--- config.mk ---
export PLATFORM = ihp-sg13g2
export DESIGN_NAME = key_conditioner
export DESIGN_NICKNAME = d
export VERILOG_FILES = /design/src/rtl/key_conditioner.sv
export SDC_FILE = /design/constraint.sdc
export NUM_CORES = 1
export LEC_CHECK = 0
export ABC_CLOCK_PERIOD_IN_PS = 1100
export BUFFER_PORTS_ARGS = -buffer_cell sg13g2_buf_2
export CORE_MARGIN = 20
export CORE_UTILIZATION = 55
export DETAILED_ROUTE_END_ITERATION = 10
export PLACE_DENSITY = 0.78
export SYNTH_ARGS = -nofsm -noshare
export SYNTH_HDL_FRONTEND = slang
export SYNTH_SLANG_ARGS = --single-unit
export TNS_END_PERCENT = 100
--- constraint.sdc ---
create_clock -name clk -period 1.1 [get_ports clk]
set_input_delay 0.055 -clock clk [delete_from_list [all_inputs] [get_ports clk]]
set_output_delay 0.055 -clock clk [all_outputs]
set_load 0.02 [all_outputs]
--- src/rtl/key_conditioner.sv ---
// rtl/key_conditioner.sv - synchronise, debounce and edge-detect push buttons.
// Define KEY_CONDITIONER_REPEAT_EN to enable auto-repeat on held keys.
module key_conditioner #(
    parameter int KEYS            = 4,
    parameter int DEBOUNCE_CYCLES = 500000,
    parameter int REPEAT_DELAY    = 25000000,
    parameter int REPEAT_PERIOD   = 5000000
) (
    input  logic            clk,
    input  logic            rst_n,
    input  logic [KEYS-1:0] key_n,
    output logic [KEYS-1:0] key_level,
    output logic [KEYS-1:0] key_press,
    output logic [KEYS-1:0] key_release,
    output logic [KEYS-1:0] key_repeat,
    output logic            any_press
);

    localparam int CW = $clog2(DEBOUNCE_CYCLES);

    if (KEYS < 1 || KEYS > 8 || DEBOUNCE_CYCLES < 2 || DEBOUNCE_CYCLES > (1 << 24) ||
        REPEAT_DELAY < 2 || REPEAT_PERIOD < 2) begin : g_bad_params
        $error("key_conditioner: parameter out of range");
    end

    logic [KEYS-1:0] sync_q1;
    logic [KEYS-1:0] sync;
    logic [CW-1:0]   db_cnt [KEYS];
    logic [KEYS-1:0] differs;
    logic [KEYS-1:0] done;
    logic [KEYS-1:0] accept_press;
    logic [KEYS-1:0] accept_release;
    logic [KEYS-1:0] repeat_fire;
    logic [KEYS-1:0] press_nxt;

    // Idle (released) level of an active-low pin is 1, so the flops reset high.
    always_ff @(posedge clk or negedge rst_n) begin
        if (!rst_n) begin
            sync_q1 <= '1;
            sync    <= '1;
        end else begin
            sync_q1 <= key_n;
            sync    <= sync_q1;
        end
    end

    // sync is active-low and key_level active-high: equal bits mean a pending change.
    always_comb begin
        differs        = '0;
        done           = '0;
        accept_press   = '0;
        accept_release = '0;
        for (int i = 0; i < KEYS; i++) begin
            differs[i] = (sync[i] == key_level[i]);
            done[i]    = differs[i] && (db_cnt[i] == CW'(DEBOUNCE_CYCLES - 1));
        end
        accept_press   = done & ~key_level;
        accept_release = done & key_level;
        press_nxt      = accept_press | repeat_fire;
    end

    always_ff @(posedge clk or negedge rst_n) begin
        if (!rst_n) begin
            for (int i = 0; i < KEYS; i++) begin
                db_cnt[i] <= '0;
            end
            key_level   <= '0;
            key_press   <= '0;
            key_release <= '0;
            any_press   <= 1'b0;
        end else begin
            for (int i = 0; i < KEYS; i++) begin
                if (!differs[i] || done[i]) begin
                    db_cnt[i] <= '0;
                end else begin
                    db_cnt[i] <= db_cnt[i] + CW'(1);
                end
            end
            key_level   <= key_level ^ done;
            key_press   <= press_nxt;
            key_release <= accept_release;
            any_press   <= |press_nxt;
        end
    end

`ifdef KEY_CONDITIONER_REPEAT_EN
    localparam int RPT_MAX = (REPEAT_DELAY > REPEAT_PERIOD) ? REPEAT_DELAY : REPEAT_PERIOD;
    localparam int RW      = $clog2(RPT_MAX);

    logic [RW-1:0]   rpt_cnt [KEYS];
    logic [KEYS-1:0] rpt_armed;
    logic [KEYS-1:0] rpt_hit;

    // rpt_armed selects the period once the first (longer) delay has elapsed.
    always_comb begin
        rpt_hit     = '0;
        repeat_fire = '0;
        for (int i = 0; i < KEYS; i++) begin
            rpt_hit[i] = key_level[i] &&
                         (rpt_cnt[i] == (rpt_armed[i] ? RW'(REPEAT_PERIOD - 1)
                                                      : RW'(REPEAT_DELAY - 1)));
        end
        repeat_fire = rpt_hit & ~accept_release;
    end

    always_ff @(posedge clk or negedge rst_n) begin
        if (!rst_n) begin
            for (int i = 0; i < KEYS; i++) begin
                rpt_cnt[i] <= '0;
            end
            rpt_armed  <= '0;
            key_repeat <= '0;
        end else begin
            for (int i = 0; i < KEYS; i++) begin
                if (!key_level[i] || accept_release[i]) begin
                    rpt_cnt[i]   <= '0;
                    rpt_armed[i] <= 1'b0;
                end else if (rpt_hit[i]) begin
                    rpt_cnt[i]   <= '0;
                    rpt_armed[i] <= 1'b1;
                end else begin
                    rpt_cnt[i]   <= rpt_cnt[i] + RW'(1);
                end
            end
            key_repeat <= repeat_fire;
        end
    end
`else
    assign repeat_fire = '0;
    assign key_repeat  = '0;
`endif

endmodule

Word-level counts from Yosys, hierarchy flattened. Index checks and enable logic that the tools add are counted.

Register bits after elaboration: 97. Logic and storage cells: 43.

Multiplexer cells: 4. $add $sub $neg: 4. Equal/unequal tests: 8. Bitwise gates (word level): 4. Reductions and logical operators: 13.

Operators by type and width (count): adder 19 x 1 -> 19 bit (second input constant) (4); equality test 19 bit (second input constant) (4); two-way mux 19 bit (4); AND 4 bit (2); equality test 1 bit (4); logical AND 1 bit (4); logical NOT 1 bit (4); logical OR 1 bit (4); inverter 4 bit (1); OR reduction 4 bit (1); XOR 4 bit (1).

Logic depth before layout (Yosys ltp). Gate-level depths: netlist (run 1).

Depth in word-level cells: 4. Gate-level depth with buffers: 8. Gate-level depth less buffers: 4.

Least setup slack after synthesis (run 1). No wires, ideal clock.

Path kind: flip-flop to flip-flop. From: reg db_cnt[19] (netlist name). To: reg db_cnt[36] (netlist name). Arrival time: 1.054 ns. Path buffers: 2. Path slack: -0.093 ns. Library setup time: 0.139 ns. Data required time: 0.961 ns. Cell stages (with the launch flop): 7. Cells stage by stage: dfrbpq_1 buf_8 nand4_1 buf_2 nor4_2 mux2_2 nor4_1.

Cells in the longest elaborated chain, start to end: 4. Elaborated cells between the ends (all ways): 5.

RTL lines: start, declared (line 28) `logic [CW-1:0] db_cnt [KEYS];`; start signal, assigned by index (line 76) `db_cnt[i] <= db_cnt[i] + CW'(1);`; branches (longest 3 deep; another with adder 19 x 1 -> 19 bit); two-way mux 19 bit (*) (line 73) `if (!differs[i] || done[i]) begin`.

Mark *: on every way between the ends.

Worst setup path after layout (run 1).
From: reg db_cnt[57] (netlist name). To: reg db_cnt[73] (netlist name).

Same word-level chain as after synthesis.

==> results of run 1 <==
==> critical path, cell delays in order (launching register included) <==
cell      delay [ns]
dfrbpq_2        0.20
nand4_1         0.19
nor4_2          0.18
buf_2           0.15
mux2_1          0.18
nor4_1          0.10
==> report_power, final <==
| group | total [mW] | internal, mW | switching [mW] |
|---|---|---|---|
| clock | 2.02 | 1.14 | 0.877 |
| combinational | 0.200 | 0.0764 | 0.124 |
| sequential | 4.84 | 4.81 | 0.0230 |
| total | 7.05 | 6.03 | 1.02 |
==> stage by stage <==
stage,TNS (ns),hold WS (ns),cell area [µm²]
2_1_floorplan,-0.07560,0.1058,9063
5_1_grt,-2.286,0.1612,10690
3_3_place_gp,-0.08386,0.1640,9518
3_5_place_dp,-0.9096,0.1661,9526
6_report,-0.1881,0.1835,10690
4_1_cts,-0.01965,0.1713,10180
==> kinds of logic after synthesis <==
| family | count (synthesis) |
|---|---|
| buf+inv | 80 |
| xor+xnor | 66 |
| compound gates | 12 |
| simple gates | 241 |
| other cells | 1 |
| flops | 97 |
| mux | 10 |
==> what timing repair did <==
item | CTS | global route
pin swaps | 10 | 38
resized for setup | 7 | 80
hold endpoints to repair | 7 | 0
endpoints found under the setup margin | 34 | 74
hold buffers | 5 | 0
setup buffers | 8 | 16
==> worst min path at each step <==
stage             start          to  slack [ns]
2_1_floorplan  key_n[0]  sync_q1[0]        0.11
3_3_place_gp   key_n[3]  sync_q1[3]        0.16
3_5_place_dp   key_n[2]  sync_q1[2]        0.17
4_1_cts        key_n[2]  sync_q1[2]        0.17
5_1_grt        key_n[0]  sync_q1[0]        0.16
6_report       key_n[2]  sync_q1[2]        0.18
==> per-layer routing <==
metal,GRT usage (%),vias up,wire [µm]
Metal2,20.14,1974,8676
Metal5,0,-,0
Metal1,-,2085,-
Metal3,9.507,195,5938
Metal4,0.2586,0,1057
==> cell usage in the layout (no fill, tap or decap), drive strengths merged <==
| cell type | Yosys | layout |
|---|---|---|
| buf | 52 | 172 |
| dfrbpq | 97 | 97 |
| nor2 | 56 | 56 |
| xnor2 | 50 | 50 |
| nor3 | 44 | 44 |
| inv | 28 | 43 |
| nor4 | 42 | 42 |
| nand3 | 26 | 26 |
| nand4 | 25 | 25 |
| xor2 | 16 | 16 |
| nand2 | 15 | 15 |
| mux2 | 10 | 10 |
| and4 | 8 | 8 |
| nor2b | 7 | 7 |
| a21oi | 6 | 6 |
| dlygate4sd3 | 0 | 5 |
| nand2b | 4 | 4 |
| and2 | 4 | 4 |
| o21ai | 4 | 4 |
| tielo | 1 | 4 |
| nand3b | 3 | 3 |
| and3 | 3 | 3 |
| a21o | 2 | 2 |
| or4 | 2 | 2 |
| or2 | 1 | 1 |
| or3 | 1 | 1 |
==> registers in the layout, summed over array words and instances (netlist names) <==
signal,count
db_cnt,76
any_press,1
key_level,4
key_press,4
sync_q1,4
key_release,4
sync,4
==> final cells by class <==
| type | count | area, µm² |
|---|---|---|
| fillers | 696 | 5238 |
| clock buffers | 17 | 391.9 |
| tie cells | 4 | 29.03 |
| repair buffers | 160 | 1392 |
| clock inverters | 15 | 81.65 |
| multi-input cells | 329 | 3856 |
| inverters | 28 | 152.4 |
| flip-flops and latches | 97 | 4786 |
==> impl_metrics.ini, run 1 <==
[layout]
layout-drive-gt1-share_pct = 21.23
area_growth_pct = 18.51
postLayoutCoreUtil_pct = 67.11
fin_nets = 643
instances_no_fill = 650
antenna_cells_inserted = 0

[setup_path]
crit_path_kind = reg -> reg
cp.required_ns = 1.30
worst-r2r-setup-slack_ns = -0.04
cp-start-kind = flop
crit_path_launch = db_cnt[57]
endpoint = db_cnt[73]
cp_max_fo = 4
timing.rr.start = db_cnt[57]
reg2reg_depth = 5
critical_path.reg2reg.endpoint = db_cnt[73]
crit_path_dat_ns = 1.34
critical_path.endpoint_type = flop

[power_and_ir_drop]
ir_drop_uv = 5472
total_power_mw = 7.053
total_power_density_per_cell_area_nw_per_um2 = 659.9
power_leakage_nw = 396.6

[sta]
number_of_max_fanout_violations_in_the_final_report = 1
worst_slew_margin_rel_pct = 88.13
achievable-frequency_mhz = 878.3
fin_crit_sh_pct = 103.5
report.final.setup_viol = 14
rsz0062_at_grt = yes
finalClockSkew_ns = 0.006199
timing.final.crit_period_ns = 1.139
worst_slew_pin_slew_ns = 0.2976
fin_ws_ns = -0.03860
timing_max_transition_violations_final = 0
timing_hold_violations_final = 0

[placed_design]
place_ws_ns = -0.06474
hpwlAfterDp_mm = 10.86
port-buffer-count = 18
globalplace.congestion = 0.4992
post-place-cells = 589

[routing]
drt_drc_violations_left = 0
via_count = 4254
detailedRoute.firstIterationViolations = 276
post_drt_via_cell_ratio = 6.545
postRouteAntennaNets = 0
wl_per_cell_um = 24.11
drt_pass1_iterations = 4
detailed_route_wire_length_mm = 15.67

[logic_synthesis]
synth_top_cells_by_area = dfrbpq_1, xnor2_1, nor4_1, nor2_1, nor3_1
synth.cells.most_frequent = dfrbpq_1, nor2_1, xnor2_1
yosysTopAreaCell = dfrbpq_1
most_frequently_used_cell_type_in_the_post_synthesis_netlist = dfrbpq_1
ys_seq_area_share_pct = 52.69
synth_top_flop_cell = dfrbpq_1
synth-compound-area-share_pct = 1.287
synth_cells = 507
post_synth_mux_area_share_pct = 2.032
ys_warns = 1
synth_cell_type_count = 30
yosys.area_share.simple_pct = 25.53
synth_area_per_cell_um2 = 17.79
largest_family_of_logic_cells_by_synthesized_area = simple AND/OR/NAND/NOR gates
synth_xor_area_share_pct = 10.62
mappedNetlistArea_um2 = 9019
yosys.area.top_type_share_pct = 52.69
synth.ff_latch_count = 97

[clock_network]
cts.root.buffer_cell = buf_4
clk_latency_ns = 0.34
cts_max_level = 4
clock-sinks = 97
cts_max_path_buffers = 2
cts_tree = built
clk_transition_reported_paths_ns = 0.04
tritoncts.num_buffers = 17

[floorplanning]
nWellTaps = 0
boundary_pin_count = 23
die_width_um = 168.1
die_area_um2 = 28240
effective_utilization_at_floorplan_pct = 56.63
row_count = 33
die_h_um = 168.1
core_area_um2 = 15930

[grt]
grt_max_degree = 17
antenna_found_initial = 0
grt_use_total_pct = 7.137
globalRoute.totalOverflow = 0
grt_first_pass_wirelength_mm = 23.98
number_of_global_route_vias_before_repair = 4005

[hold_path]
hold_path_class = in -> reg
min_delay_path_depth = 3

[flow_run]
cap_viol_max_count = 0

[run_status]
status = finished, violations left
violations = max-fanout violations, negative setup slack
Power figures use the tool's default switching activity.
==> run 2: changes to the inputs <==
Settings changed: ABC_CLOCK_PERIOD_IN_PS 1100 to 950.
Clock period 1.1 ns to 0.95 ns, I/O delays scaled along.
==> run 2 against run 1 <==
The run still ends with max-fanout violations, negative setup slack unresolved; flip-flop and latch count did not move; maximum frequency fell by 0.79%; clock skew fell by 0.0017 ns; critical path type unchanged; combinational power rose by 54%; highest routed layer is now Metal5; sequential share of layout area fell by 5.9 points; first-iteration DRC count rose by 57%; worst setup slack got worse by 0.16 ns; count of clock-buffer cells in the layout did not move; worst hold slack got worse by 0.015 ns; core utilization rose by 11 points; via count rose by 15%; global-route usage rose by 1.8 points.
==> impl_metrics.ini, run 2 (same netlist as run 1, synthesis figures left out) <==
[placed_design]
port-buffer-count = 18
instance_area_at_placement_um2 = 10590
hpwlAfterDp_mm = 11.60
globalplace.congestion = 0.4918

[clock_network]
clk_transition_reported_paths_ns = 0.04
cts.root.buffer_cell = buf_4
cts_max_path_buffers = 2
clk_latency_ns = 0.35
cts_max_level = 4
cts_tree = built
clock-sinks = 97
tritoncts.num_buffers = 17

[sta]
timing_hold_violations_final = 0
achievable-frequency_mhz = 871.3
worst_slew_pin_slew_ns = 0.2688
number_of_max_fanout_violations_in_the_final_report = 1
report.final.setup_viol = 79
fin_crit_sh_pct = 120.8
rsz0062_at_grt = yes
timing.setup.tns_ns = -10.67
worst_slew_margin_rel_pct = 89.28
fin_worst_hold_slack_ns = 0.1681
fin_ws_ns = -0.1977
finalClockSkew_ns = 0.004516
timing.final.crit_period_ns = 1.148
timing_max_transition_violations_final = 0

[floorplanning]
boundary_pin_count = 23
die_h_um = 168.1
die_width_um = 168.1
effective_utilization_at_floorplan_pct = 56.63
die_area_um2 = 28240
nWellTaps = 0
row_count = 33
core_area_um2 = 15930

[routing]
detailedRoute.firstIterationViolations = 433
detailed_route_wire_length_mm = 21.11
drt_pass1_iterations = 5
post_drt_via_cell_ratio = 6.523
via_count = 4886
wl_per_cell_um = 28.19
drt_drc_violations_left = 0
postRouteAntennaNets = 0

[setup_path]
cp_max_fo = 5
crit_path_kind = reg -> reg
cp.required_ns = 1.18
reg2reg_depth = 4
crit_path_launch = db_cnt[60]
crit_path_dat_ns = 1.38
critical_path.endpoint_type = flop
cp-start-kind = flop
timing.rr.start = db_cnt[60]

[power_and_ir_drop]
power_leakage_nw = 330.1
switchingPower_mw = 1.298
total_power_density_per_cell_area_nw_per_um2 = 671.1
ir_drop_uv = 12890
power_frac_seq_pct = 67.3
power_share_of_the_clock_group_pct = 29.0
power_switching_share_pct = 15.58
total_power_mw = 8.329
share_comb_of_total_power_pct = 3.7
internal_power_mw = 7.031

[grt]
antenna_found_initial = 0
grt_use_total_pct = 8.923
number_of_global_route_vias_before_repair = 4532
globalRoute.totalOverflow = 0
grt_max_degree = 17
grt_first_pass_wirelength_mm = 29.15

[layout]
fin_nets = 742
postLayoutCoreUtil_pct = 77.93
layout_commonest_cell = buf_1
post-route-cell-area_um2 = 12410
most-common-layout-cells = buf_1, buf_2, dfrbpq_1
top_register = db_cnt
flip_flop_count_of_the_largest_register_after_layout = 76
layout-drive-gt1-share_pct = 38.05
area_growth_pct = 37.62
antenna_cells_inserted = 0

[hold_path]
min_delay_path_depth = 3
beginning_of_the_worst_hold_path = key_n[0]
hold_path_class = in -> reg

[run_status]
status = finished, violations left
violations = max-fanout violations, negative setup slack

[flow_run]
cap_viol_max_count = 0
## run 2: path summary, 6_finish.rpt
path                                 to  slack [ns]
max in group asynchronous    db_cnt[20]        0.26
hold reg to reg                 sync[0]        0.20
hold / removal               sync_q1[0]        0.17
setup reg to reg           key_level[0]       -0.20
min in group asynchronous    db_cnt[21]        0.35
setup / recovery           key_level[0]       -0.20
## run 2: cell type report
cell class / count / area (µm²)
clock buffers: 17 / 391.9
clock inverters: 15 / 81.65
fillers: 526 / 3514
inverters: 28 / 154.2
multi-input cells: 329 / 4373
flip-flops and latches: 97 / 4828
tie cells: 4 / 29.03
repair buffers: 259 / 2555
## run 2: metrics by stage
stage          setup WS, ns  instances
3_5_place_dp        -0.1553        665
6_report            -0.1977        749
5_1_grt             -0.2732        749
4_1_cts             -0.1384        725
3_3_place_gp        -0.1113        665
2_1_floorplan       -0.1865        510
## run 2: power groups by stage
stage / Clock, mW / Combinational (mW) / Sequential [mW]
floorplan: 0 / 0.138 / 5.66
global placement: 0 / 0.239 / 5.65
detailed placement: 0 / 0.248 / 5.65
CTS: 2.42 / 0.279 / 5.59
global route: 2.59 / 0.330 / 5.61
finish: 2.41 / 0.309 / 5.61
## run 2: critical path, stage by stage, from the launching register on
cell and delay, ns:
dfrbpq_2 0.19, and4_1 0.21, and2_1 0.14, and4_2 0.30, mux2_1 0.19
## run 2: what timing repair did
action,CTS,global route
hold endpoints to repair,6,0
setup buffers,28,28
gates resized for setup,82,74
pin swaps,46,58
endpoints found under the setup margin,79,83
hold buffers,5,0
## run 2: layer usage
| layer | global-route usage, % | vias to the layer above | wire length [µm] |
|---|---|---|---|
| Metal1 | - | 2274 | - |
| Metal2 | 24.85 | 2313 | 11380 |
| Metal3 | 11.68 | 297 | 7678 |
| Metal4 | 0.9214 | 2 | 2031 |
| Metal5 | 0 | - | 20 |
==> run 3: changes to the inputs <==
Settings changed: ABC_AREA set to 1, CORE_UTILIZATION 55 to 54, SLEW_MARGIN set to 40.
==> run 3 against run 2 <==
Worst setup slack got worse by 0.64 ns; sequential share of layout area rose by 2.7 points; the flow still finishes with violations (max-fanout violations, negative setup slack); critical path type unchanged; global-route usage up 0.61 points; design area down 7.3%; maximum frequency fell by 36%; combinational power grew 2%; die area down 9.2%; flip-flop and latch count unchanged.
==> impl_metrics.ini, run 3 <==
[clock_network]
cts.root.buffer_cell = buf_4
cts_tree = built
cts_max_path_buffers = 2
clk_transition_reported_paths_ns = 0.04
clk_latency_ns = 0.34
cts_max_level = 4
tritoncts.num_buffers = 17
clock-sinks = 97

[sta]
worst_slew_margin_rel_pct = 89.78
rsz0062_at_grt = yes
timing.final.crit_period_ns = 1.790
timing.setup.tns_ns = -29.47
fin_ws_ns = -0.8401
achievable-frequency_mhz = 558.6
timing_max_transition_violations_final = 0
report.final.setup_viol = 85
number_of_max_fanout_violations_in_the_final_report = 1
fin_crit_sh_pct = 188.4
timing_hold_violations_final = 0
finalClockSkew_ns = 0.007933
fin_worst_hold_slack_ns = 0.1753
worst_slew_pin_slew_ns = 0.2563

[power_and_ir_drop]
total_power_density_per_cell_area_nw_per_um2 = 723.2
power_leakage_nw = 260.9
total_power_mw = 8.326
ir_drop_uv = 20440

[setup_path]
crit_path_dat_ns = 2.01
critical_path.endpoint_type = flop
max_stage_delay_ns = 0.21
cp-start-kind = flop
cell_with_the_largest_stage_delay_on_the_worst_path = dfrbpq_2
cp.buffers_inverters = 2
cp_max_fo = 3
crit_path_launch = db_cnt[1]
cp_cell_sequence = nand2_2 > nor2b_2 > nand2_2 > nor2b_2 > nand2_2 > nor2b_2 > nand2_2 > nor2b_2 > nand4_1 > buf_2 > buf_1 > nor4_2 > nand3_1 > nand2_1 > nand2_1 > nor2_1
timing.critical_path.max_delay_family = simple AND/OR/NAND/NOR gates
crit_path_kind = reg -> reg
worst-r2r-setup-slack_ns = -0.84
timing.rr.start = db_cnt[1]
cp.required_ns = 1.17
reg2reg_depth = 16
critical_path.reg2reg.endpoint = db_cnt[18]

[placed_design]
globalplace.congestion = 0.4982
port-buffer-count = 18
hpwlAfterDp_mm = 10.31
instance_area_at_placement_um2 = 9761
place_ws_ns = -0.5725

[floorplanning]
nWellTaps = 0
die_width_um = 160.1
die_area_um2 = 25640
core_area_um2 = 14010
die_h_um = 160.1
effective_utilization_at_floorplan_pct = 55.64
row_count = 31
boundary_pin_count = 23

[routing]
detailroute.wirelength.metal3_mm = 6.268
via_count = 4481
postRouteAntennaNets = 0
drt_pass1_iterations = 5
wl_per_cell_um = 25.01
wl_metal2_mm = 11.11
metal4RoutedLength_mm = 2.004
post_drt_via_cell_ratio = 5.782
drt_drc_violations_left = 0
detailedRoute.firstIterationViolations = 385
detailed_route_wire_length_mm = 19.39

[grt]
grt_use_total_pct = 9.532
grt_first_pass_wirelength_mm = 28.10
globalRoute.totalOverflow = 0
grt_max_degree = 17
antenna_found_initial = 0
number_of_global_route_vias_before_repair = 4302

[hold_path]
whs_endpoint = sync_q1[0]
beginning_of_the_worst_hold_path = key_n[0]
min_delay_path_depth = 3
hold_path_class = in -> reg

[logic_synthesis]
most_frequently_used_cell_type_in_the_post_synthesis_netlist = dfrbpq_1
yosys.area.top_type_share_pct = 60.98
synth.cells.most_frequent = dfrbpq_1, nor2_1, inv_1
synth.ff_latch_count = 97
yosysTopAreaCell = dfrbpq_1
ys_seq_area_share_pct = 60.98
synth_cells = 461
mappedNetlistArea_um2 = 7793
synth_top_cells_by_area = dfrbpq_1, nor2_1, nor3_1, inv_1, nand2_2
synth_top_flop_cell = dfrbpq_1
synth_cell_type_count = 26
synth_area_per_cell_um2 = 16.90
ys_warns = 1

[layout]
fin_nets = 768
flip_flop_count_of_the_largest_register_after_layout = 76
post-route-cell-area_um2 = 11510
layout_commonest_cell = buf_1
antenna_cells_inserted = 0
top_register = db_cnt
area_growth_pct = 47.73
layout-drive-gt1-share_pct = 36.90
most-common-layout-cells = buf_1, dfrbpq_1, inv_1

[flow_run]
cap_viol_max_count = 0

[run_status]
violations = max-fanout violations, negative setup slack
status = finished, violations left
-- run 3: changes by cell type after synthesis, sizes merged, moves of 5 or more --
cell   change
nor2      +42
nor4      -34
and4       -7
nand4     -17
mux2      -10
a21oi      -5
xor2      -11
nand3     -18
nor2b      +9
inv       +50
buf       -44
nor3      +30
nand2     +22
xnor2     -46
-- run 3: power breakdown --
| group | internal, mW | total [mW] | switching, mW |
|---|---|---|---|
| Sequential | 5.57 | 5.59 | 0.0195 |
| Combinational | 0.139 | 0.316 | 0.176 |
| Clock | 1.32 | 2.42 | 1.10 |
| Total | 7.03 | 8.33 | 1.30 |
-- run 3: worst max path at each step --
stage,end,slack [ns],depth (start not counted)
after detailed placement,db_cnt[75],-0.57,13
after floorplan,db_cnt[37],-0.55,11
after global routing,db_cnt[18],-0.93,16
after global placement,db_cnt[75],-0.45,13
after CTS,db_cnt[56],-0.57,15
final,db_cnt[18],-0.84,16
-- run 3: per-stage QoR --
step | util, % | std cells
global route | 82.20 | 775
global placement | 69.70 | 679
detailed placement | 69.70 | 679
finish | 82.20 | 775
CTS | 80.31 | 785
floorplan | - | 464
-- run 3: kinds of logic after synthesis --
group,share of synthesized area [%]
and+or+nand+nor,30.48
AOI/OAI and AO/OA,0.5821
other,0.09313
buffers and inverters,6.193
DFF,60.98
xor gates and xnor gates,1.676
-- run 3: repair_timing --
item                                    in CTS  in global routing
pin swaps                                   37                 42
resized for setup                           94                 80
endpoints found under the setup margin      84                 86
hold buffers                                 5                  0
hold endpoints to repair                     6                  0
setup buffers                              111                 36
-- run 3: routing by layer --
metal   part of all wire, %  GRT usage, %
Metal4                   10        0.5823
Metal2                   57         28.66
Metal3                   32         11.17
Metal5                0.015             0
-- run 3: worst reg2reg max path, delay by kind of cell (launching register included) --
kind	cells	stage delay [ns]
flip-flops	1	0.21
AND/OR/NAND/NOR	14	1.26
buffers and inverters	2	0.21
-- run 3: final cells by class --
class	instances	area, µm²
Clock buffer	17	391.9
Clock inverter	15	81.65
Fill cell	447	2493
Inverter	78	500.8
Multi-Input combinational cell	277	3117
Sequential cell	97	4792
Tie cell	4	29.03
Timing Repair Buffer	287	2600
